The PDK used here is ASAP7 with modified .lib files: the timing, capacitance and power values were changed, while the .lef, .gds and wire RC files are unchanged. All results below are for the modified .lib, and differ from what the original PDK gives.

**config.mk**
```make
export PLATFORM = asap7
export DESIGN_NAME = rom_arbiter_flat
export DESIGN_NICKNAME = d
export VERILOG_FILES = /design/src/rtl/rom_arbiter_if.sv /design/src/rtl/rom_arbiter.sv /design/src/flat_wrapper.sv
export SDC_FILE = /design/constraint.sdc
export NUM_CORES = 1
export LEC_CHECK = 0
export BC_NLDM_LIB_FILES = /design/modified/asap7sc7p5t_AO_RVT_FF_nldm_211120.lib /design/modified/asap7sc7p5t_INVBUF_RVT_FF_nldm_220122.lib /design/modified/asap7sc7p5t_OA_RVT_FF_nldm_211120.lib /design/modified/asap7sc7p5t_SIMPLE_RVT_FF_nldm_211120.lib /design/modified/asap7sc7p5t_SEQ_RVT_FF_nldm_220123.lib
export CORE_AREA = 2.5 2.5 12.1 12.3
export CORNER = BC
export CTS_BUF_LIST = BUFx4_ASAP7_75t_R BUFx8_ASAP7_75t_R
export CTS_CLUSTER_SIZE = 24
export DETAILED_ROUTE_END_ITERATION = 8
export DIE_AREA = 0 0 14.6 14.8
export DONT_BUFFER_PORTS = 1
export PLACE_DENSITY_LB_ADDON = 0.3
export SYNTH_ARGS = -nofsm -noshare
export SYNTH_HDL_FRONTEND = slang
export SYNTH_SLANG_ARGS = --single-unit
```
**constraint.sdc**
```tcl
# times in ps, capacitances in fF
create_clock -name clk -period 190 [get_ports clk]
set_input_delay 38 -clock clk [delete_from_list [all_inputs] [get_ports clk]]
set_output_delay 38 -clock clk [all_outputs]
set_load 5 [all_outputs]
```
**src/rtl/rom_arbiter_if.sv**
```systemverilog
`default_nettype none
// ============================================================================
//  Module      : rom_arbiter_if
//  Description : Bundle of the requester handshakes (F and D) and the ROM
//                port of the two-requester ROM arbiter.
//                slave  - arbiter side
//                master - requesters + ROM side
//  Ports       : f_req_i/f_addr_i/f_grant_o/f_valid_o/f_data_o   fetch unit
//                d_req_i/d_addr_i/d_grant_o/d_valid_o/d_data_o   data reader
//                rom_addr_o/rom_value_i                          program ROM
//  Revision    : 1.0 - initial release
// ============================================================================
interface rom_arbiter_if #(
    parameter int WORD_SIZE = 20,
    parameter int ADDR_SIZE = 16
);
    logic                 f_req_i;
    logic [ADDR_SIZE-1:0] f_addr_i;
    logic                 f_grant_o;
    logic                 f_valid_o;
    logic [WORD_SIZE-1:0] f_data_o;

    logic                 d_req_i;
    logic [ADDR_SIZE-1:0] d_addr_i;
    logic                 d_grant_o;
    logic                 d_valid_o;
    logic [WORD_SIZE-1:0] d_data_o;

    logic [ADDR_SIZE-1:0] rom_addr_o;
    logic [WORD_SIZE-1:0] rom_value_i;

    modport slave (
        input  f_req_i, f_addr_i, d_req_i, d_addr_i, rom_value_i,
        output f_grant_o, f_valid_o, f_data_o,
        output d_grant_o, d_valid_o, d_data_o,
        output rom_addr_o
    );

    modport master (
        output f_req_i, f_addr_i, d_req_i, d_addr_i, rom_value_i,
        input  f_grant_o, f_valid_o, f_data_o,
        input  d_grant_o, d_valid_o, d_data_o,
        input  rom_addr_o
    );
endinterface
`default_nettype wire

```
**src/rtl/rom_arbiter.sv**
```systemverilog
`default_nettype none
// ============================================================================
//  Module      : rom_arbiter
//  Description : Shares one single-port, one-cycle-latency program ROM
//                between the fetch unit (F) and the data-table reader (D).
//                At most one grant per cycle; round-robin on ties, or F
//                always wins when FETCH_PRIORITY != 0. The returned word is
//                steered to the requester granted in the previous cycle.
//  Ports       : clk    - system clock, rising edge
//                reset  - asynchronous, active-high reset
//                bus    - rom_arbiter_if.slave (requester handshakes + ROM)
//  Revision    : 1.0 - initial release
// ============================================================================
module rom_arbiter #(
    parameter int WORD_SIZE      = 20,
    parameter int ADDR_SIZE      = 16,
    parameter int FETCH_PRIORITY = 0
) (
    input  wire logic     clk,
    input  wire logic     reset,
    rom_arbiter_if.slave  bus
);

    // Requester identifiers, used both for the last-grant pointer and for
    // the response tag.
    localparam logic [0:0] REQ_F = 1'b0;
    localparam logic [0:0] REQ_D = 1'b1;

    logic [0:0]           last_q,      last_d;
    logic [ADDR_SIZE-1:0] addr_hold_q, addr_hold_d;
    logic                 rsp_valid_q, rsp_valid_d;
    logic [0:0]           rsp_tag_q,   rsp_tag_d;
    logic [WORD_SIZE-1:0] f_data_q,    f_data_d;
    logic [WORD_SIZE-1:0] d_data_q,    d_data_d;

    logic                 tie_to_f;
    logic                 f_win;
    logic                 d_win;
    logic                 any_grant;
    logic [ADDR_SIZE-1:0] rom_addr;
    logic                 f_valid;
    logic                 d_valid;

    // Who wins when both request in the same cycle.
    generate
        if (FETCH_PRIORITY != 0) begin : g_fixed_prio
            assign tie_to_f = 1'b1;
        end else begin : g_round_robin
            assign tie_to_f = (last_q == REQ_D);
        end
    endgenerate

    // F wins whenever it is alone or wins the tie; D takes whatever is left,
    // which makes the two grants mutually exclusive by construction.
    assign f_win     = bus.f_req_i & (~bus.d_req_i | tie_to_f);
    assign d_win     = bus.d_req_i & ~f_win;
    assign any_grant = f_win | d_win;

    // Idle cycles replay the last granted address so the ROM input is quiet.
    always_comb begin
        rom_addr = addr_hold_q;
        if (f_win) begin
            rom_addr = bus.f_addr_i;
        end else if (d_win) begin
            rom_addr = bus.d_addr_i;
        end
    end

    // Response side: the word on rom_value_i belongs to last cycle's grant.
    assign f_valid = rsp_valid_q & (rsp_tag_q == REQ_F);
    assign d_valid = rsp_valid_q & (rsp_tag_q == REQ_D);

    always_comb begin
        last_d      = last_q;
        addr_hold_d = addr_hold_q;
        rsp_valid_d = any_grant;
        rsp_tag_d   = d_win ? REQ_D : REQ_F;
        f_data_d    = f_data_q;
        d_data_d    = d_data_q;

        if (any_grant) begin
            last_d      = d_win ? REQ_D : REQ_F;
            addr_hold_d = rom_addr;
        end
        if (f_valid) begin
            f_data_d = bus.rom_value_i;
        end
        if (d_valid) begin
            d_data_d = bus.rom_value_i;
        end
    end

    always_ff @(posedge clk or posedge reset) begin
        if (reset) begin
            last_q      <= REQ_D;           // F wins the first tie
            addr_hold_q <= '0;
            rsp_valid_q <= 1'b0;            // drops any in-flight read
            rsp_tag_q   <= REQ_F;
            f_data_q    <= '0;
            d_data_q    <= '0;
        end else begin
            last_q      <= last_d;
            addr_hold_q <= addr_hold_d;
            rsp_valid_q <= rsp_valid_d;
            rsp_tag_q   <= rsp_tag_d;
            f_data_q    <= f_data_d;
            d_data_q    <= d_data_d;
        end
    end

    assign bus.f_grant_o  = f_win;
    assign bus.d_grant_o  = d_win;
    assign bus.rom_addr_o = rom_addr;
    assign bus.f_valid_o  = f_valid;
    assign bus.d_valid_o  = d_valid;
    // Same-cycle passthrough while valid, otherwise the held word.
    assign bus.f_data_o   = f_valid ? bus.rom_value_i : f_data_q;
    assign bus.d_data_o   = d_valid ? bus.rom_value_i : d_data_q;

endmodule
`default_nettype wire
```
**src/flat_wrapper.sv**
```systemverilog
// flat-port wrapper written by rule: the top's interface ports become plain ports
module rom_arbiter_flat 
#(
    parameter int WORD_SIZE      = 20,
    parameter int ADDR_SIZE      = 16,
    parameter int FETCH_PRIORITY = 0
)
  (clk, reset, bus_f_req_i, bus_f_addr_i, bus_d_req_i, bus_d_addr_i, bus_rom_value_i, bus_f_grant_o, bus_f_valid_o, bus_f_data_o, bus_d_grant_o, bus_d_valid_o, bus_d_data_o, bus_rom_addr_o);
  rom_arbiter_if #(.WORD_SIZE(WORD_SIZE), .ADDR_SIZE(ADDR_SIZE)) bus_i ();
  input  wire logic clk;
  input  wire logic reset;
  input wire logic [$bits(bus_i.f_req_i)-1:0] bus_f_req_i;
  input wire logic [$bits(bus_i.f_addr_i)-1:0] bus_f_addr_i;
  input wire logic [$bits(bus_i.d_req_i)-1:0] bus_d_req_i;
  input wire logic [$bits(bus_i.d_addr_i)-1:0] bus_d_addr_i;
  input wire logic [$bits(bus_i.rom_value_i)-1:0] bus_rom_value_i;
  output wire logic [$bits(bus_i.f_grant_o)-1:0] bus_f_grant_o;
  output wire logic [$bits(bus_i.f_valid_o)-1:0] bus_f_valid_o;
  output wire logic [$bits(bus_i.f_data_o)-1:0] bus_f_data_o;
  output wire logic [$bits(bus_i.d_grant_o)-1:0] bus_d_grant_o;
  output wire logic [$bits(bus_i.d_valid_o)-1:0] bus_d_valid_o;
  output wire logic [$bits(bus_i.d_data_o)-1:0] bus_d_data_o;
  output wire logic [$bits(bus_i.rom_addr_o)-1:0] bus_rom_addr_o;
  assign bus_i.f_req_i = bus_f_req_i;
  assign bus_i.f_addr_i = bus_f_addr_i;
  assign bus_i.d_req_i = bus_d_req_i;
  assign bus_i.d_addr_i = bus_d_addr_i;
  assign bus_i.rom_value_i = bus_rom_value_i;
  assign bus_f_grant_o = bus_i.f_grant_o;
  assign bus_f_valid_o = bus_i.f_valid_o;
  assign bus_f_data_o = bus_i.f_data_o;
  assign bus_d_grant_o = bus_i.d_grant_o;
  assign bus_d_valid_o = bus_i.d_valid_o;
  assign bus_d_data_o = bus_i.d_data_o;
  assign bus_rom_addr_o = bus_i.rom_addr_o;
  rom_arbiter #(.WORD_SIZE(WORD_SIZE), .ADDR_SIZE(ADDR_SIZE), .FETCH_PRIORITY(FETCH_PRIORITY)) u_core (.clk(clk), .reset(reset), .bus(bus_i));
endmodule
```
**asap7_excerpts/config.mk**
```make
# Excerpt of asap7/config.mk
# A value set with ?= is a default, which the design's own settings replace.
export DONT_USE_CELLS          = *x1p*_ASAP7* *xp*_ASAP7*
export DONT_USE_CELLS          += SDF* ICG*
export IO_PLACER_H             ?= M4
export IO_PLACER_V             ?= M5
export PLACE_DENSITY ?= 0.60
export MIN_ROUTING_LAYER       ?= M2
export MIN_CLK_ROUTING_LAYER   ?= M4
export MAX_ROUTING_LAYER       ?= M7
```
**asap7_excerpts/tech.lef**
```lef
# Excerpt of asap7/lef/asap7_tech_1x_201209.lef
LAYER M2
  TYPE ROUTING ;
  DIRECTION HORIZONTAL ;
  WIDTH 0.018 ;
  PITCH 0.045 0.036 ;
END M2
LAYER M3
  TYPE ROUTING ;
  DIRECTION VERTICAL ;
  PITCH 0.036 ;
  WIDTH 0.018 ;
END M3
LAYER M4
  TYPE ROUTING ;
  DIRECTION HORIZONTAL ;
  PITCH 0.048 ;
  WIDTH 0.024 ;
END M4
LAYER M5
  TYPE ROUTING ;
  DIRECTION VERTICAL ;
  PITCH 0.048 ;
  WIDTH 0.024 ;
END M5
LAYER M6
  TYPE ROUTING ;
  DIRECTION HORIZONTAL ;
  PITCH 0.064 ;
  WIDTH 0.032 ;
END M6
LAYER M7
  TYPE ROUTING ;
  DIRECTION VERTICAL ;
  PITCH 0.064 ;
  WIDTH 0.032 ;
  TYPE ROUTING ;
  DIRECTION VERTICAL ;
END M7
# Excerpt of asap7/lef/asap7sc7p5t_28_R_1x_220121a.lef
SITE asap7sc7p5t
  CLASS CORE ;
  SIZE 0.054 BY 0.270 ;
END asap7sc7p5t
```
**asap7_excerpts/setRC.tcl**
```tcl
# Excerpt of asap7/setRC.tcl
# kohm/um and fF/um, for estimates until the routed wires are extracted.
set_layer_rc -layer M2 -resistance 4.62311E-02 -capacitance 1.84542E-01
set_layer_rc -layer M3 -resistance 3.63251E-02 -capacitance 1.53955E-01
set_layer_rc -layer M4 -resistance 2.03083E-02 -capacitance 1.89434E-01
set_layer_rc -layer M5 -resistance 1.93005E-02 -capacitance 1.71593E-01
set_layer_rc -layer M6 -resistance 1.18619E-02 -capacitance 1.76146E-01
set_layer_rc -layer M7 -resistance 1.25311E-02 -capacitance 1.47030E-01
set_wire_rc -signal -resistance 3.23151E-02 -capacitance 1.73323E-01
set_wire_rc -clock -resistance 5.13971E-02 -capacitance 1.44549E-01
```
**asap7_excerpts/modified/cells.lib**
```liberty
/* modified .lib (not the original values) */
/* Excerpt of the modified library that the flow read. It holds, for a selection of cell families,
   the type with the most total area after synthesis (run 1). Some cells of the worst setup path
   after layout (run 1) are included. Some of that path's arcs have their delay table, with only the
   index points near the path's slews and loads. The other tables are samples, cut to their first
   index points. All files have the units and conditions of the first. Other cells, attributes and
   tables are omitted. */
/* /design/modified/asap7sc7p5t_AO_RVT_FF_nldm_211120.lib (modified) */
library (asap7sc7p5t_AO_RVT_FF_nldm_211120) {
  delay_model : table_lookup;
  capacitive_load_unit (1,ff);
  leakage_power_unit : "1pW";
  time_unit : "1ps";
  voltage_unit : "1V";
  nom_voltage : 0.77;
  lu_table_template (delay_template_7x7_x1) {
    variable_1 : input_net_transition;
    variable_2 : total_output_net_capacitance;
  }
  power_lut_template (power_template_7x7_x1) {
    variable_1 : input_transition_time;
    variable_2 : total_output_net_capacitance;
  }
  cell (AO21x1_ASAP7_75t_R) {
    area : 0.08748;
    leakage_power () {
      value : 42.6479;
    }
    pin (Y) {
      direction : output;
      function : "(A1 * A2) + (B)";
      max_capacitance : 46.08;
      internal_power () {
        related_pin : "B";
        when : "(!A1 * !A2)";
        rise_power (power_template_7x7_x1) {
          index_1 ("5, 10, 20");
          index_2 ("0.72, 1.44, 2.88");
          values ( \
            "0.103387, 0.108251, 0.112469", \
            "0.0984231, 0.102425, 0.106791", \
            "0.0955164, 0.0991443, 0.103755" \
          );
        }
      }
    }
    pin (A1) {
      direction : input;
      capacitance : 0.601408;
    }
    pin (A2) {
      direction : input;
      capacitance : 0.615148;
    }
    pin (B) {
      direction : input;
      capacitance : 0.615429;
    }
  }
  cell (AO21x2_ASAP7_75t_R) {
    area : 0.10206;
    pin (Y) {
      direction : output;
      function : "(A1 * A2) + (B)";
      max_capacitance : 92.16;
      timing () {
        related_pin : "A2";
        timing_sense : positive_unate;
        timing_type : combinational;
        cell_fall (delay_template_7x7_x1) {
          index_1 ("5, 10, 20");
          index_2 ("2.88, 5.76, 11.52");
          values ( \
            "27.8488, 33.8014, 44.2728", \
            "29.774, 35.7493, 46.2069", \
            "34.1427, 40.0845, 50.4903" \
          );
        }
      }
    }
    pin (A1) {
      direction : input;
      capacitance : 0.601046;
    }
    pin (A2) {
      direction : input;
      capacitance : 0.616491;
    }
    pin (B) {
      direction : input;
      capacitance : 0.616737;
    }
  }
}
/* /design/modified/asap7sc7p5t_INVBUF_RVT_FF_nldm_220122.lib (modified) */
library (asap7sc7p5t_INVBUF_RVT_FF_nldm_211120) {
  lu_table_template (delay_template_7x7_x1) {
    variable_1 : input_net_transition;
    variable_2 : total_output_net_capacitance;
  }
  cell (BUFx2_ASAP7_75t_R) {
    area : 0.0729;
    leakage_power () {
      value : 43.4893;
    }
    pin (Y) {
      direction : output;
      function : "A";
      max_capacitance : 92.16;
    }
    pin (A) {
      direction : input;
      capacitance : 0.588583;
    }
  }
  cell (BUFx3_ASAP7_75t_R) {
    area : 0.08748;
    pin (Y) {
      direction : output;
      function : "A";
      max_capacitance : 92.16;
      timing () {
        related_pin : "A";
        timing_sense : positive_unate;
        timing_type : combinational;
        cell_fall (delay_template_7x7_x1) {
          index_1 ("20, 40");
          index_2 ("1.44, 2.88, 5.76");
          values ( \
            "16.1986, 17.742, 20.3482", \
            "20.5986, 22.2658, 24.9875" \
          );
        }
      }
    }
    pin (A) {
      direction : input;
      capacitance : 0.707383;
    }
  }
  cell (BUFx6f_ASAP7_75t_R) {
    area : 0.1458;
    pin (Y) {
      direction : output;
      function : "A";
      max_capacitance : 184.32;
      timing () {
        related_pin : "A";
        timing_sense : positive_unate;
        timing_type : combinational;
        cell_fall (delay_template_7x7_x1) {
          index_1 ("20, 40, 80");
          index_2 ("11.52, 23.04");
          values ( \
            "19.9632, 24.6186", \
            "24.409, 29.1648", \
            "30.704, 35.6262" \
          );
        }
      }
    }
    pin (A) {
      direction : input;
      capacitance : 1.35982;
    }
  }
  cell (INVx1_ASAP7_75t_R) {
    area : 0.04374;
    leakage_power () {
      value : 19.5697;
    }
    pin (Y) {
      direction : output;
      function : "!A";
      max_capacitance : 46.08;
      timing () {
        related_pin : "A";
        timing_sense : negative_unate;
        timing_type : combinational;
        cell_rise (delay_template_7x7_x1) {
          index_1 ("5, 10");
          index_2 ("0.72, 1.44, 2.88");
          values ( \
            "5.86879, 8.10032, 12.47", \
            "7.5389, 10.0005, 14.3505" \
          );
        }
      }
    }
    pin (A) {
      direction : input;
      capacitance : 0.656367;
    }
  }
}
/* /design/modified/asap7sc7p5t_OA_RVT_FF_nldm_211120.lib (modified) */
library (asap7sc7p5t_OA_RVT_FF_nldm_211120) {
  lu_table_template (delay_template_7x7_x1) {
    variable_1 : input_net_transition;
    variable_2 : total_output_net_capacitance;
  }
  cell (OA21x2_ASAP7_75t_R) {
    area : 0.10206;
    leakage_power () {
      value : 46.1733;
    }
    pin (Y) {
      direction : output;
      function : "(A1 * B) + (A2 * B)";
      max_capacitance : 92.16;
      timing () {
        related_pin : "A1";
        timing_sense : positive_unate;
        timing_type : combinational;
        cell_rise (delay_template_7x7_x1) {
          index_1 ("5, 10");
          index_2 ("1.44, 2.88");
          values ( \
            "19.0939, 22.1833", \
            "20.8781, 23.9682" \
          );
        }
      }
    }
    pin (A1) {
      direction : input;
      capacitance : 0.556521;
    }
    pin (A2) {
      direction : input;
      capacitance : 0.583641;
    }
    pin (B) {
      direction : input;
      capacitance : 0.572689;
    }
  }
}
/* /design/modified/asap7sc7p5t_SIMPLE_RVT_FF_nldm_211120.lib (modified) */
library (asap7sc7p5t_SIMPLE_RVT_FF_nldm_250407) {
  lu_table_template (delay_template_7x7) {
    variable_1 : input_net_transition;
    variable_2 : total_output_net_capacitance;
  }
  power_lut_template (power_template_7x7) {
    variable_1 : input_transition_time;
    variable_2 : total_output_net_capacitance;
  }
  cell (AND3x1_ASAP7_75t_R) {
    area : 0.08748;
    cell_leakage_power : 34.1756;
    leakage_power () {
      value : 34.1756;
    }
    pin (Y) {
      direction : output;
      function : "(A * B * C)";
      max_capacitance : 46.08;
      timing () {
        related_pin : "A";
        timing_sense : positive_unate;
        timing_type : combinational;
        cell_rise (delay_template_7x7) {
          index_1 ("5, 10");
          index_2 ("0.72, 1.44");
          values ( \
            "15.8741, 18.454", \
            "17.1396, 19.7052" \
          );
        }
      }
      internal_power () {
        related_pin : "C";
        rise_power (power_template_7x7) {
          index_1 ("5, 10, 20");
          index_2 ("0.72, 1.44");
          values ( \
            "0.293321, 0.301287", \
            "0.284672, 0.292552", \
            "0.276647, 0.281802" \
          );
        }
      }
    }
    pin (A) {
      direction : input;
      capacitance : 0.699055;
    }
    pin (B) {
      direction : input;
      capacitance : 0.655318;
    }
    pin (C) {
      direction : input;
      capacitance : 0.690596;
    }
  }
  cell (NAND2x1_ASAP7_75t_R) {
    area : 0.08748;
    cell_leakage_power : 24.8278;
    leakage_power () {
      value : 24.8278;
    }
    pin (Y) {
      direction : output;
      function : "(!A) + (!B)";
      max_capacitance : 46.08;
      timing () {
        related_pin : "A";
        timing_sense : negative_unate;
        timing_type : combinational;
        cell_rise (delay_template_7x7) {
          index_1 ("5, 10, 20");
          index_2 ("0.72, 1.44");
          values ( \
            "10.159, 12.7819", \
            "12.3061, 14.9447", \
            "16.1055, 19.2451" \
          );
        }
      }
    }
    pin (A) {
      direction : input;
      capacitance : 0.938713;
    }
    pin (B) {
      direction : input;
      capacitance : 0.940078;
    }
  }
  cell (NOR2x1_ASAP7_75t_R) {
    area : 0.08748;
    cell_leakage_power : 20.1841;
    leakage_power () {
      value : 20.1841;
    }
    pin (Y) {
      direction : output;
      function : "(!A * !B)";
      max_capacitance : 46.08;
    }
    pin (A) {
      direction : input;
      capacitance : 1.05676;
    }
    pin (B) {
      direction : input;
      capacitance : 1.07106;
    }
  }
  cell (NOR2x2_ASAP7_75t_R) {
    area : 0.1458;
    pin (Y) {
      direction : output;
      function : "(!A * !B)";
      max_capacitance : 92.16;
      timing () {
        related_pin : "A";
        timing_sense : negative_unate;
        timing_type : combinational;
        cell_fall (delay_template_7x7) {
          index_1 ("20, 40, 80");
          index_2 ("2.88, 5.76");
          values ( \
            "17.8374, 23.1364", \
            "23.0276, 29.9033", \
            "29.9368, 38.9843" \
          );
        }
      }
    }
    pin (A) {
      direction : input;
      capacitance : 2.04506;
    }
    pin (B) {
      direction : input;
      capacitance : 2.15978;
    }
  }
  cell (OR2x2_ASAP7_75t_R) {
    area : 0.08748;
    cell_leakage_power : 45.9236;
    leakage_power () {
      value : 45.9236;
    }
    pin (Y) {
      direction : output;
      function : "(A) + (B)";
      max_capacitance : 92.16;
      timing () {
        related_pin : "A";
        timing_sense : positive_unate;
        timing_type : combinational;
        cell_rise (delay_template_7x7) {
          index_1 ("5, 10");
          index_2 ("1.44, 2.88, 5.76");
          values ( \
            "15.7121, 18.3029, 22.8702", \
            "17.4288, 20.013, 24.5887" \
          );
        }
      }
    }
    pin (A) {
      direction : input;
      capacitance : 0.447813;
    }
    pin (B) {
      direction : input;
      capacitance : 0.446193;
    }
  }
  cell (TIEHIx1_ASAP7_75t_R) {
    area : 0.04374;
    cell_leakage_power : 0.657283;
    leakage_power () {
      value : 0.657283;
    }
    pin (H) {
      direction : output;
      function : "1";
    }
  }
}
/* /design/modified/asap7sc7p5t_SEQ_RVT_FF_nldm_220123.lib (modified) */
library (asap7sc7p5t_SEQ_RVT_FF_nldm_220123) {
  lu_table_template (delay_template_7x7) {
    variable_1 : input_net_transition;
    variable_2 : total_output_net_capacitance;
  }
  power_lut_template (passive_power_template_7x1) {
    variable_1 : input_transition_time;
  }
  cell (DFFASRHQNx1_ASAP7_75t_R) {
    area : 0.37908;
    leakage_power () {
      value : 102.962;
    }
    pin (QN) {
      direction : output;
      function : "IQN";
      max_capacitance : 46.08;
      timing () {
        related_pin : "CLK";
        timing_sense : non_unate;
        timing_type : rising_edge;
        cell_rise (delay_template_7x7) {
          index_1 ("5, 10, 20");
          index_2 ("1.44, 2.88, 5.76");
          values ( \
            "43.7139, 50.0098, 60.4621", \
            "45.3611, 51.6601, 62.1102", \
            "48.2859, 54.5844, 65.0377" \
          );
        }
      }
    }
    pin (CLK) {
      direction : input;
      capacitance : 0.422648;
      internal_power () {
        when : "(!D * !RESETN * !SETN * !QN)";
        rise_power (passive_power_template_7x1) {
          index_1 ("5, 10, 20");
          values ( \
            "0.30774, 0.303287, 0.298974" \
          );
        }
      }
    }
    pin (D) {
      direction : input;
      capacitance : 0.52368;
    }
    pin (RESETN) {
      direction : input;
      capacitance : 0.674444;
    }
    pin (SETN) {
      direction : input;
      capacitance : 0.978146;
    }
    ff (IQN,IQNN) {
      clear : "!SETN";
      clocked_on : "CLK";
      next_state : "!D";
      preset : "!RESETN";
    }
  }
}
```
The following results are with the modified .lib, not the original.
Use of the excerpt's cells after synthesis (run 1)
- cells by type (cell ; number ; area (um2)):
    DFFASRHQNx1 ; 59 ; 22.366
    AO21x1 ; 55 ; 4.811
    AND3x1 ; 36 ; 3.149
    NOR2x1 ; 34 ; 2.974
    BUFx2 ; 16 ; 1.166
    INVx1 ; 25 ; 1.094
    BUFx3 ; 4 ; 0.350
    OA21x2 ; 3 ; 0.306
    BUFx6f ; 2 ; 0.292
    NOR2x2 ; 2 ; 0.292
    NAND2x1 ; 2 ; 0.175
    OR2x2 ; 1 ; 0.087
    TIEHIx1 ; 1 ; 0.044
    types not in the excerpt (6) ; 37 ; 5.745
    total ; 277 ; 42.851

Slew, load and delay along the final worst setup path (run 1)
Loads are pin plus wire capacitance. Wire resistance can move a delay away from a plain table lookup.
- path kind: flip-flop to output port
- launch clock arrival: 42.5 ps
- arcs (cell ; timing arc ; edge in and out ; wire delay to the input (ps) ; input slew (ps) ; load capacitance (fF) ; cell delay (ps) ; arrival at the output (ps)):
    DFFASRHQNx1 ; CLK to QN ; rise to rise ; 0.0 ; 13.8 ; 3.73 ; 55.8 ; 98.3
    NOR2x2 ; A to Y ; rise to fall ; 0.2 ; 35.6 ; 3.71 ; 23.7 ; 122.2
    BUFx6f ; A to Y ; fall to fall ; 0.2 ; 26.8 ; 16.29 ; 22.0 ; 144.4
    BUFx3 ; A to Y ; fall to fall ; 3.5 ; 21.4 ; 2.07 ; 17.2 ; 165.1
    AO21x2 ; A2 to Y ; fall to fall ; 0.1 ; 7.0 ; 6.57 ; 35.4 ; 200.6
- arrival time: 202.0 ps
- data required time: 152.0 ps
- path slack: -50.0 ps

The following results are with the modified .lib, not the original.
==> results.cfg, run 1 <==
[outcome]
status = finished, violations left
violations = setup timing

[synthesis]
ys_types = 19
ys_ff_latch = 59
yosysWarnings = 1
synth_area_um2 = 42.85
syn_avg_cell_area_um2 = 0.1547
synth_cells = 277
seq_area_frac_synth = 0.5219

[timing]
max-slew-margin-rel = 0.7226
hold_slack_ps = 4.546
clock.fmax_mhz = 4167
hold_violations = 0
slew_viol_final = 0
worst_slack_ps = -49.95
setup_tns_ps = -2565
tightest_slew_ps = 88.77
period_share = 1.263
rsz0062_at_grt = true
final.min_clock_period_ps = 240.0
setup_viol = 59
clock_skew_ps = 2.238

[setup_path]
critPathMaxStageDelay_ps = 56
worstSetupPathType = reg2out
rr_startpoint = u_core.rsp_tag_q
r2r-end = u_core.f_data_q[6]
path_max_fanout = 16
crit_path_top_delay_cell = DFFASRHQNx1
crit_chain = NOR2x2 > BUFx6f > BUFx3 > AO21x2
cp-startpoint = u_core.rsp_tag_q
critPathRequiredTime_ps = 152
reg2reg_slack_ps = 9
critical-path-top-delay-family = flip-flops
crit_end = bus_d_data_o[17]
worstPathArrival_ps = 202
cp-start-kind = flop
cp.depth = 4
end_kind = output pin
worstRegToRegCells = 6
critPathBufInv = 2

[grt]
grt_max_degree = 53
track_usage = 0.06385
grt_pass1_vias = 3002
grt_pass1_wl_mm = 1.674
grt_overflow_total = 0

[detailed_routing]
drc = 0
dr_wl_m4_um = 229
wl_m2_um = 324
wl_per_cell_um = 2.519
drtIter0Drc = 117
drt_first_pass_iters = 5
ant_nets = 0
wl_m3_um = 489
viasPerCell = 6.993
vias = 3196
wl_mm = 1.151

[clock_network]
clock-sinks = 59
root_buffer = BUFx4
cts_tree = built
cts_buffers = 9
path_clk_slew_ps = 14
h-tree-depth = 3
clockBufferDepth = 2
worstSkewPairLatency_ps = 43

[placed_design]
io_buffers = 0
hpwl_um = 855.7
gp_congestion = 0.5347

[finish]
final_nets = 439
syn2layout_area_growth_pct = 25.76
drive_gt1_frac = 0.3359
fill_cells = 477
antennaDiodeCount = 0

[pwr]
ir_worst_vdd_mv = 4.785
p_leak_nw = 12.30
powerDensity_nw_per_um2 = 22190

[floorplanning]
die_x_um = 14.60
core_um2 = 90.32
die_h_um = 14.80
rows = 35
dieArea_um2 = 216.1
initial_core_util = 0.4744
io_pins = 116

[min_path]
min_path_cells = 1
hp-class = in2reg

[run]
maxCapViolations = 0
metrics by stage:
| stage | power, W | util | std cells | cell area, µm² | worst slack (ps) |
|---|---|---|---|---|---|
| after floorplan | 0.0008255 | - | 335 | 45.71 | 0.1407 |
| after global placement | 0.0009166 | 0.5655 | 428 | 51.07 | -1.953 |
| after detailed placement | 0.0009212 | 0.5655 | 428 | 51.07 | -4.488 |
| after CTS | 0.001204 | 0.5955 | 456 | 53.79 | -49.08 |
| after global routing | 0.001237 | 0.5966 | 457 | 53.89 | -55.69 |
| final | 0.001196 | 0.5966 | 457 | 53.89 | -49.95 |
state kept, by name, summed over array words and instances (netlist names):
| name | flops |
|---|---|
| u_core.d_data_q | 20 |
| u_core.rsp_valid_q | 1 |
| u_core.rsp_tag_q | 1 |
| u_core.addr_hold_q | 16 |
| u_core.f_data_q | 20 |
| u_core.last_q | 1 |
cell type report:
class,count,area (µm²),area share
flip-flops and latches,59,22.37,0.4150
multi-input cells,167,17.39,0.3228
repair buffers,61,6.955,0.1291
tie cells,59,2.581,0.04789
well taps,70,2.041,0.03788
inverters,26,1.196,0.02219
clock buffers,10,1.021,0.01894
clock inverters,5,0.3353,0.006223
layout by cell type (no fill, tap or decap), types with 6 or more instances in the layout:
master,netlist,final
AO21x2,0,22
BUFx4,0,10
AO21x1,55,33
INVx1,25,22
BUFx6f,2,28
BUFx3,4,29
AO221x2,20,20
AO221x1,12,12
AND3x1,36,36
DFFASRHQNx1,59,59
INVx2,1,6
TIEHIx1,1,59
NOR2x1,34,33
synthesized netlist by cell type:
| cell | count | area, µm² |
|---|---|---|
| AND3x1 | 36 | 3.149 |
| BUFx12f | 2 | 0.5249 |
| AOI21x1 | 1 | 0.1166 |
| NOR2x1 | 34 | 2.974 |
| AO221x2 | 20 | 3.208 |
| DFFASRHQNx1 | 59 | 22.37 |
| BUFx3 | 4 | 0.3499 |
| AO21x1 | 55 | 4.811 |
| BUFx2 | 16 | 1.166 |
| AO221x1 | 12 | 1.750 |
| OR2x2 | 1 | 0.08748 |
| INVx1 | 25 | 1.094 |
| NAND2x1 | 2 | 0.1750 |
| NOR2x2 | 2 | 0.2916 |
| INVx2 | 1 | 0.05832 |
| TIEHIx1 | 1 | 0.04374 |
| OA21x2 | 3 | 0.3062 |
| OR3x1 | 1 | 0.08748 |
| BUFx6f | 2 | 0.2916 |
metal layers:
layer / share of wire / track usage
M7: 0 / 0
M6: 0 / 0
M5: 0.094 / 0.03797
M4: 0.20 / 0.05234
M3: 0.42 / 0.1173
M2: 0.28 / 0.1099
cell families after synthesis:
group	synth area share
AO/OA/AOI/OAI	0.2378
buffers and inverters	0.08132
flip-flops	0.5219
other	0.001021
AND/OR/NAND/NOR	0.1579
worst min-delay path by stage:
stage                startpoint                      to  slack [ps]
6_report       bus_d_addr_i[15]  u_core.addr_hold_q[15]           5
4_1_cts        bus_d_addr_i[15]  u_core.addr_hold_q[15]           3
3_3_place_gp              reset     u_core.f_data_q[16]          39
2_1_floorplan       bus_d_req_i      u_core.rsp_valid_q          43
5_1_grt        bus_d_addr_i[15]  u_core.addr_hold_q[15]           3
3_5_place_dp              reset     u_core.f_data_q[16]          39
power breakdown:
group | internal [W] | switching (W)
Clock | 0.000111 | 0.000154
Sequential | 0.000437 | 0.0000294
Combinational | 0.000182 | 0.000282
repair_timing:
action | CTS | global route
pin swaps | 30 | 2
gates resized for setup | 12 | 5
hold buffers | 2 | 0
endpoints found under the setup margin | 60 | 61
setup buffers | 8 | 3
cloned | 3 | 0
hold endpoints to repair | 21 | 0
Power figures use the tool's default switching activity.
==> run 2: changes to the inputs <==
==> constraint.sdc (replaced) <==
# times in ps, capacitances in fF
create_clock -name clk -period 190 [get_ports clk]
set_input_delay 19 -clock clk [delete_from_list [all_inputs] [get_ports clk]]
set_output_delay 19 -clock clk [all_outputs]
set_load 5 [all_outputs]
The following results are with the modified .lib, not the original.
==> results.cfg, run 2 (synthesis gave the netlist of run 1 again) <==
[pwr]
ir_worst_vdd_mv = 6.115
powerDensity_nw_per_um2 = 21510
p_sw_w = 0.0005080
p_leak_nw = 13.46
p_clk_frac = 0.242
p_total_w = 0.001251
p_comb_frac = 0.385
switching_share = 0.4062
p_seq_frac = 0.373
internal_power_w = 0.0007427

[timing]
hold_slack_ps = 1.085
rsz0062_at_grt = true
setup_tns_ps = -1693
slew_viol_final = 0
max-slew-margin-rel = 0.7189
setup_viol = 58
tightest_slew_ps = 89.94
hold_violations = 0
worst_slack_ps = -37.45
clock.fmax_mhz = 4397
clock_skew_ps = 3.643
period_share = 1.197
final.min_clock_period_ps = 227.4

[clock_network]
cts_buffers = 9
h-tree-depth = 3
path_clk_slew_ps = 17
clockBufferDepth = 2
cts_tree = built
clock-sinks = 59
root_buffer = BUFx4
worstSkewPairLatency_ps = 44

[floorplanning]
die_x_um = 14.60
initial_core_util = 0.4744
io_pins = 116
dieArea_um2 = 216.1
die_h_um = 14.80
rows = 35
core_um2 = 90.32

[placed_design]
placedCellCount = 417
io_buffers = 0
hpwl_um = 830.8
gp_congestion = 0.5420

[grt]
grt_max_degree = 60
track_usage = 0.06899
grt_pass1_wl_mm = 1.838
grt_overflow_total = 0
grt_pass1_vias = 3158

[setup_path]
crit_end = bus_f_data_o[7]
rr_startpoint = u_core.rsp_valid_q
worstPathArrival_ps = 208
cp-start-kind = flop
end_kind = output pin
reg2reg_slack_ps = 13
path_max_fanout = 6
worstSetupPathType = reg2out
worstRegToRegCells = 4
cp-startpoint = u_core.rsp_valid_q
critPathRequiredTime_ps = 171
r2r-end = u_core.f_data_q[0]

[detailed_routing]
viasPerCell = 6.836
drtIter0Drc = 155
drt_first_pass_iters = 6
wl_per_cell_um = 2.456
ant_nets = 0
vias = 3534
drc = 0
wl_mm = 1.270

[outcome]
violations = setup timing
status = finished, violations left

[finish]
antennaDiodeCount = 0
final_core_util = 0.6437
final_nets = 498
instances_no_fill = 517
syn2layout_area_growth_pct = 35.69
final_common_cell = BUFx2
final_cell_mix = 76 x BUFx2, 59 x DFFASRHQNx1, 59 x TIEHIx1
drive_gt1_frac = 0.4340
reg_top3 = u_core.d_data_q (20), u_core.f_data_q (20), u_core.addr_hold_q (16)

[run]
maxCapViolations = 0

[min_path]
min-delay-start = bus_d_addr_i[0]
hp-class = in2reg
## run 2: cell count changes in the layout (fill, tap and decap cells not counted)
cell | before | now
BUFx4f | 1 | 0
BUFx2 | 3 | 76
BUFx3 | 29 | 21
AO21x1 | 33 | 29
BUFx6f | 28 | 23
CKINVDCx5p33 | 0 | 1
BUFx4 | 10 | 9
INVx2 | 6 | 3
AO21x2 | 22 | 26
INVx3 | 3 | 4
INVx5 | 0 | 3
## run 2: routing by layer
layer,up-vias,track usage,routed length (µm)
M1,1246,-,-
M2,1833,0.1309,368
M3,377,0.1217,530
M4,78,0.05875,268
M5,0,0.03174,102
M6,0,0,0
M7,-,0,0
## run 2: worst min path at each step
stage,cells past startpoint,slack [ps],to
floorplan,1,24,u_core.rsp_valid_q
global placement,1,25,u_core.rsp_valid_q
detailed placement,1,26,u_core.rsp_valid_q
CTS,2,0.01,u_core.addr_hold_q[11]
global route,2,0.3,u_core.addr_hold_q[0]
finish,2,1,u_core.addr_hold_q[0]
## run 2: cell type report
class                      count  area, µm²
timing repair buffer         120      10.73
sequential                    59      22.37
tie                           59      2.581
clock inverter                 7     0.8456
clock buffer                   9     0.9185
multi-input combinational    167      17.45
fill                         469      32.18
tap                           70      2.041
inverter                      26      1.210
## run 2: stage by stage
step                worst slack (ps)  cell area (µm²)
floorplan                      8.080            45.39
global placement               10.69            49.24
detailed placement             8.328            49.24
CTS                           -36.94            57.33
global route                  -43.62            58.15
finish                        -37.45            58.15
## run 2: timing repair
action / CTS / global route
setup endpoints to repair: 58 / 67
pin swaps: 10 / 13
setup buffers: 5 / 2
resized for setup: 45 / 2
hold buffers: 65 / 11
cloned: 4 / 0
endpoints found under the hold margin: 98 / 11
## run 2: power by group through the flow
stage	sequential [W]	clock, W	combinational, W
2_1_floorplan	0.000473	0	0.000346
3_3_place_gp	0.000475	0	0.000420
3_5_place_dp	0.000475	0	0.000423
4_1_cts	0.000466	0.000308	0.000478
5_1_grt	0.000469	0.000321	0.000504
6_report	0.000466	0.000302	0.000482
## run 2: critical path, stage by stage, from the launching register on
cell	delay (ps)
DFFASRHQNx1	59
INVx2	20
NAND2x2	19
BUFx6f	18
AO21x1	28
BUFx6f	17
==> run 3: changes to the inputs <==
==> constraint.sdc (replaced) <==
# times in ps, capacitances in fF
create_clock -name clk -period 190 [get_ports clk]
set_input_delay 19 -clock clk [delete_from_list [all_inputs] [get_ports clk]]
set_output_delay 19 -clock clk [all_outputs]
set_load 10 [all_outputs]
The following results are with the modified .lib, not the original.
==> results.cfg, run 3 (synthesis gave the netlist of run 1 again) <==
[outcome]
status = finished, violations left
violations = setup timing

[finish]
syn2layout_area_growth_pct = 48.42
drive_gt1_frac = 0.4504
antennaDiodeCount = 0
final_nets = 535
final_area_um2 = 63.60
final_common_cell = BUFx2
fill_cells = 455
multi_input_comb_area_um2 = 17.26
final_core_util = 0.7041
seqCellArea_um2 = 22.37
reg_top3 = u_core.d_data_q (20), u_core.f_data_q (20), u_core.addr_hold_q (16)
final_cell_mix = 69 x BUFx2, 65 x BUFx6f, 59 x DFFASRHQNx1, 59 x TIEHIx1, 42 x AO21x1
instances_no_fill = 554

[timing]
setup_viol = 58
hold_slack_ps = 1.159
period_share = 1.217
tightest_slew_ps = 97.30
final.min_clock_period_ps = 231.2
clock_skew_ps = 2.285
rsz0062_at_grt = true
slew_viol_final = 0
hold_violations = 0
setup_tns_ps = -2046
clock.fmax_mhz = 4325
worst_slack_ps = -41.23
max-slew-margin-rel = 0.6960

[setup_path]
path_max_fanout = 8
end_kind = output pin
cp-start-kind = flop
worstSetupPathType = reg2out
cp-startpoint = u_core.rsp_tag_q
critPathRequiredTime_ps = 171
rr_startpoint = u_core.rsp_tag_q
worstPathArrival_ps = 212

[min_path]
hp-class = in2reg
min-delay-start = bus_rom_value_i[15]

[detailed_routing]
drc = 0
viasPerCell = 6.605
ant_nets = 0
drtIter0Drc = 133
wl_mm = 1.272
wl_per_cell_um = 2.296
vias = 3659
drt_first_pass_iters = 4

[grt]
grt_pass1_vias = 3399
track_usage = 0.06921
grt_max_degree = 60
grt_pass1_wl_mm = 1.883
grt_overflow_total = 0

[placed_design]
io_buffers = 0
placedCellCount = 452
place_area_um2 = 54.85
gp_congestion = 0.5468
hpwl_um = 874.3

[pwr]
powerDensity_nw_per_um2 = 23500
p_clk_frac = 0.194
switching_share = 0.4360
internal_power_w = 0.0008428
p_leak_nw = 15.93
ir_worst_vdd_mv = 7.834
p_sw_w = 0.0006515
p_seq_frac = 0.312
p_comb_frac = 0.494

[floorplanning]
die_h_um = 14.80
rows = 35
core_um2 = 90.32
initial_core_util = 0.4744
dieArea_um2 = 216.1
io_pins = 116
die_x_um = 14.60

[clock_network]
clock-sinks = 59
worstSkewPairLatency_ps = 42
path_clk_slew_ps = 14
cts_buffers = 9
cts_tree = built
h-tree-depth = 3
root_buffer = BUFx4
clockBufferDepth = 2

[run]
maxCapViolations = 0
[run 3: changes by cell type in the layout (fill, tap and decap cells not counted), sizes merged]
cell | previous run | this run
BUF | 129 | 167
CKINVDC | 1 | 0
[run 3: critical path, cell delays in order, from the launching register on]
cell	delay, ps
DFFASRHQNx1	56
NOR2x2	27
BUFx4f	22
NOR2x1	11
AO21x1	32
BUFx6f	19
[run 3: final timing paths]
check	endpoint	depth (start not counted)	slack, ps
worst min-delay path	u_core.d_data_q[15]	2	1
worst max-delay path	bus_d_data_o[13]	5	-41
max in group asynchronous	u_core.last_q	5	136
worst min register to register	u_core.f_data_q[2]	2	59
worst max register to register	u_core.d_data_q[12]	6	6
min in group asynchronous	u_core.d_data_q[14]	5	9
[run 3: metal layers]
metal	routed length [µm]	part of all wire	GRT usage
M2	370	0.29	0.1215
M3	595	0.47	0.1373
M4	218	0.17	0.05271
M5	88	0.069	0.02910
M6	0	0	0
M7	0	0	0
[run 3: layout make-up]
cell class	count	area share
Clock inverter	6	0.006878
Sequential cell	59	0.3517
Inverter	26	0.01949
Timing Repair Buffer	157	0.2607
Tie cell	59	0.04058
Clock buffer	10	0.01719
Tap cell	70	0.03210
Multi-Input combinational cell	167	0.2714
[run 3: what timing repair did]
action	CTS	global route
hold buffers	62	5
gates cloned	8	0
pin swaps	17	16
setup buffers	6	6
endpoints found under the setup margin	59	72
resized for setup	22	8
hold endpoints to repair	113	5
[run 3: power groups by stage]
stage	Combinational [W]	Sequential, W	Clock, W
after global routing	0.000762	0.000470	0.000304
after floorplan	0.000487	0.000474	0
after detailed placement	0.000670	0.000475	0
final	0.000738	0.000467	0.000289
after global placement	0.000665	0.000474	0
after CTS	0.000727	0.000467	0.000291
[run 3: through the flow]
step / worst slack, ps / total power (W)
after floorplan: -12.47 / 0.0009603
after global placement: 9.560 / 0.001139
after detailed placement: 5.733 / 0.001145
after CTS: -41.49 / 0.001485
after global routing: -48.63 / 0.001536
final: -41.23 / 0.001494
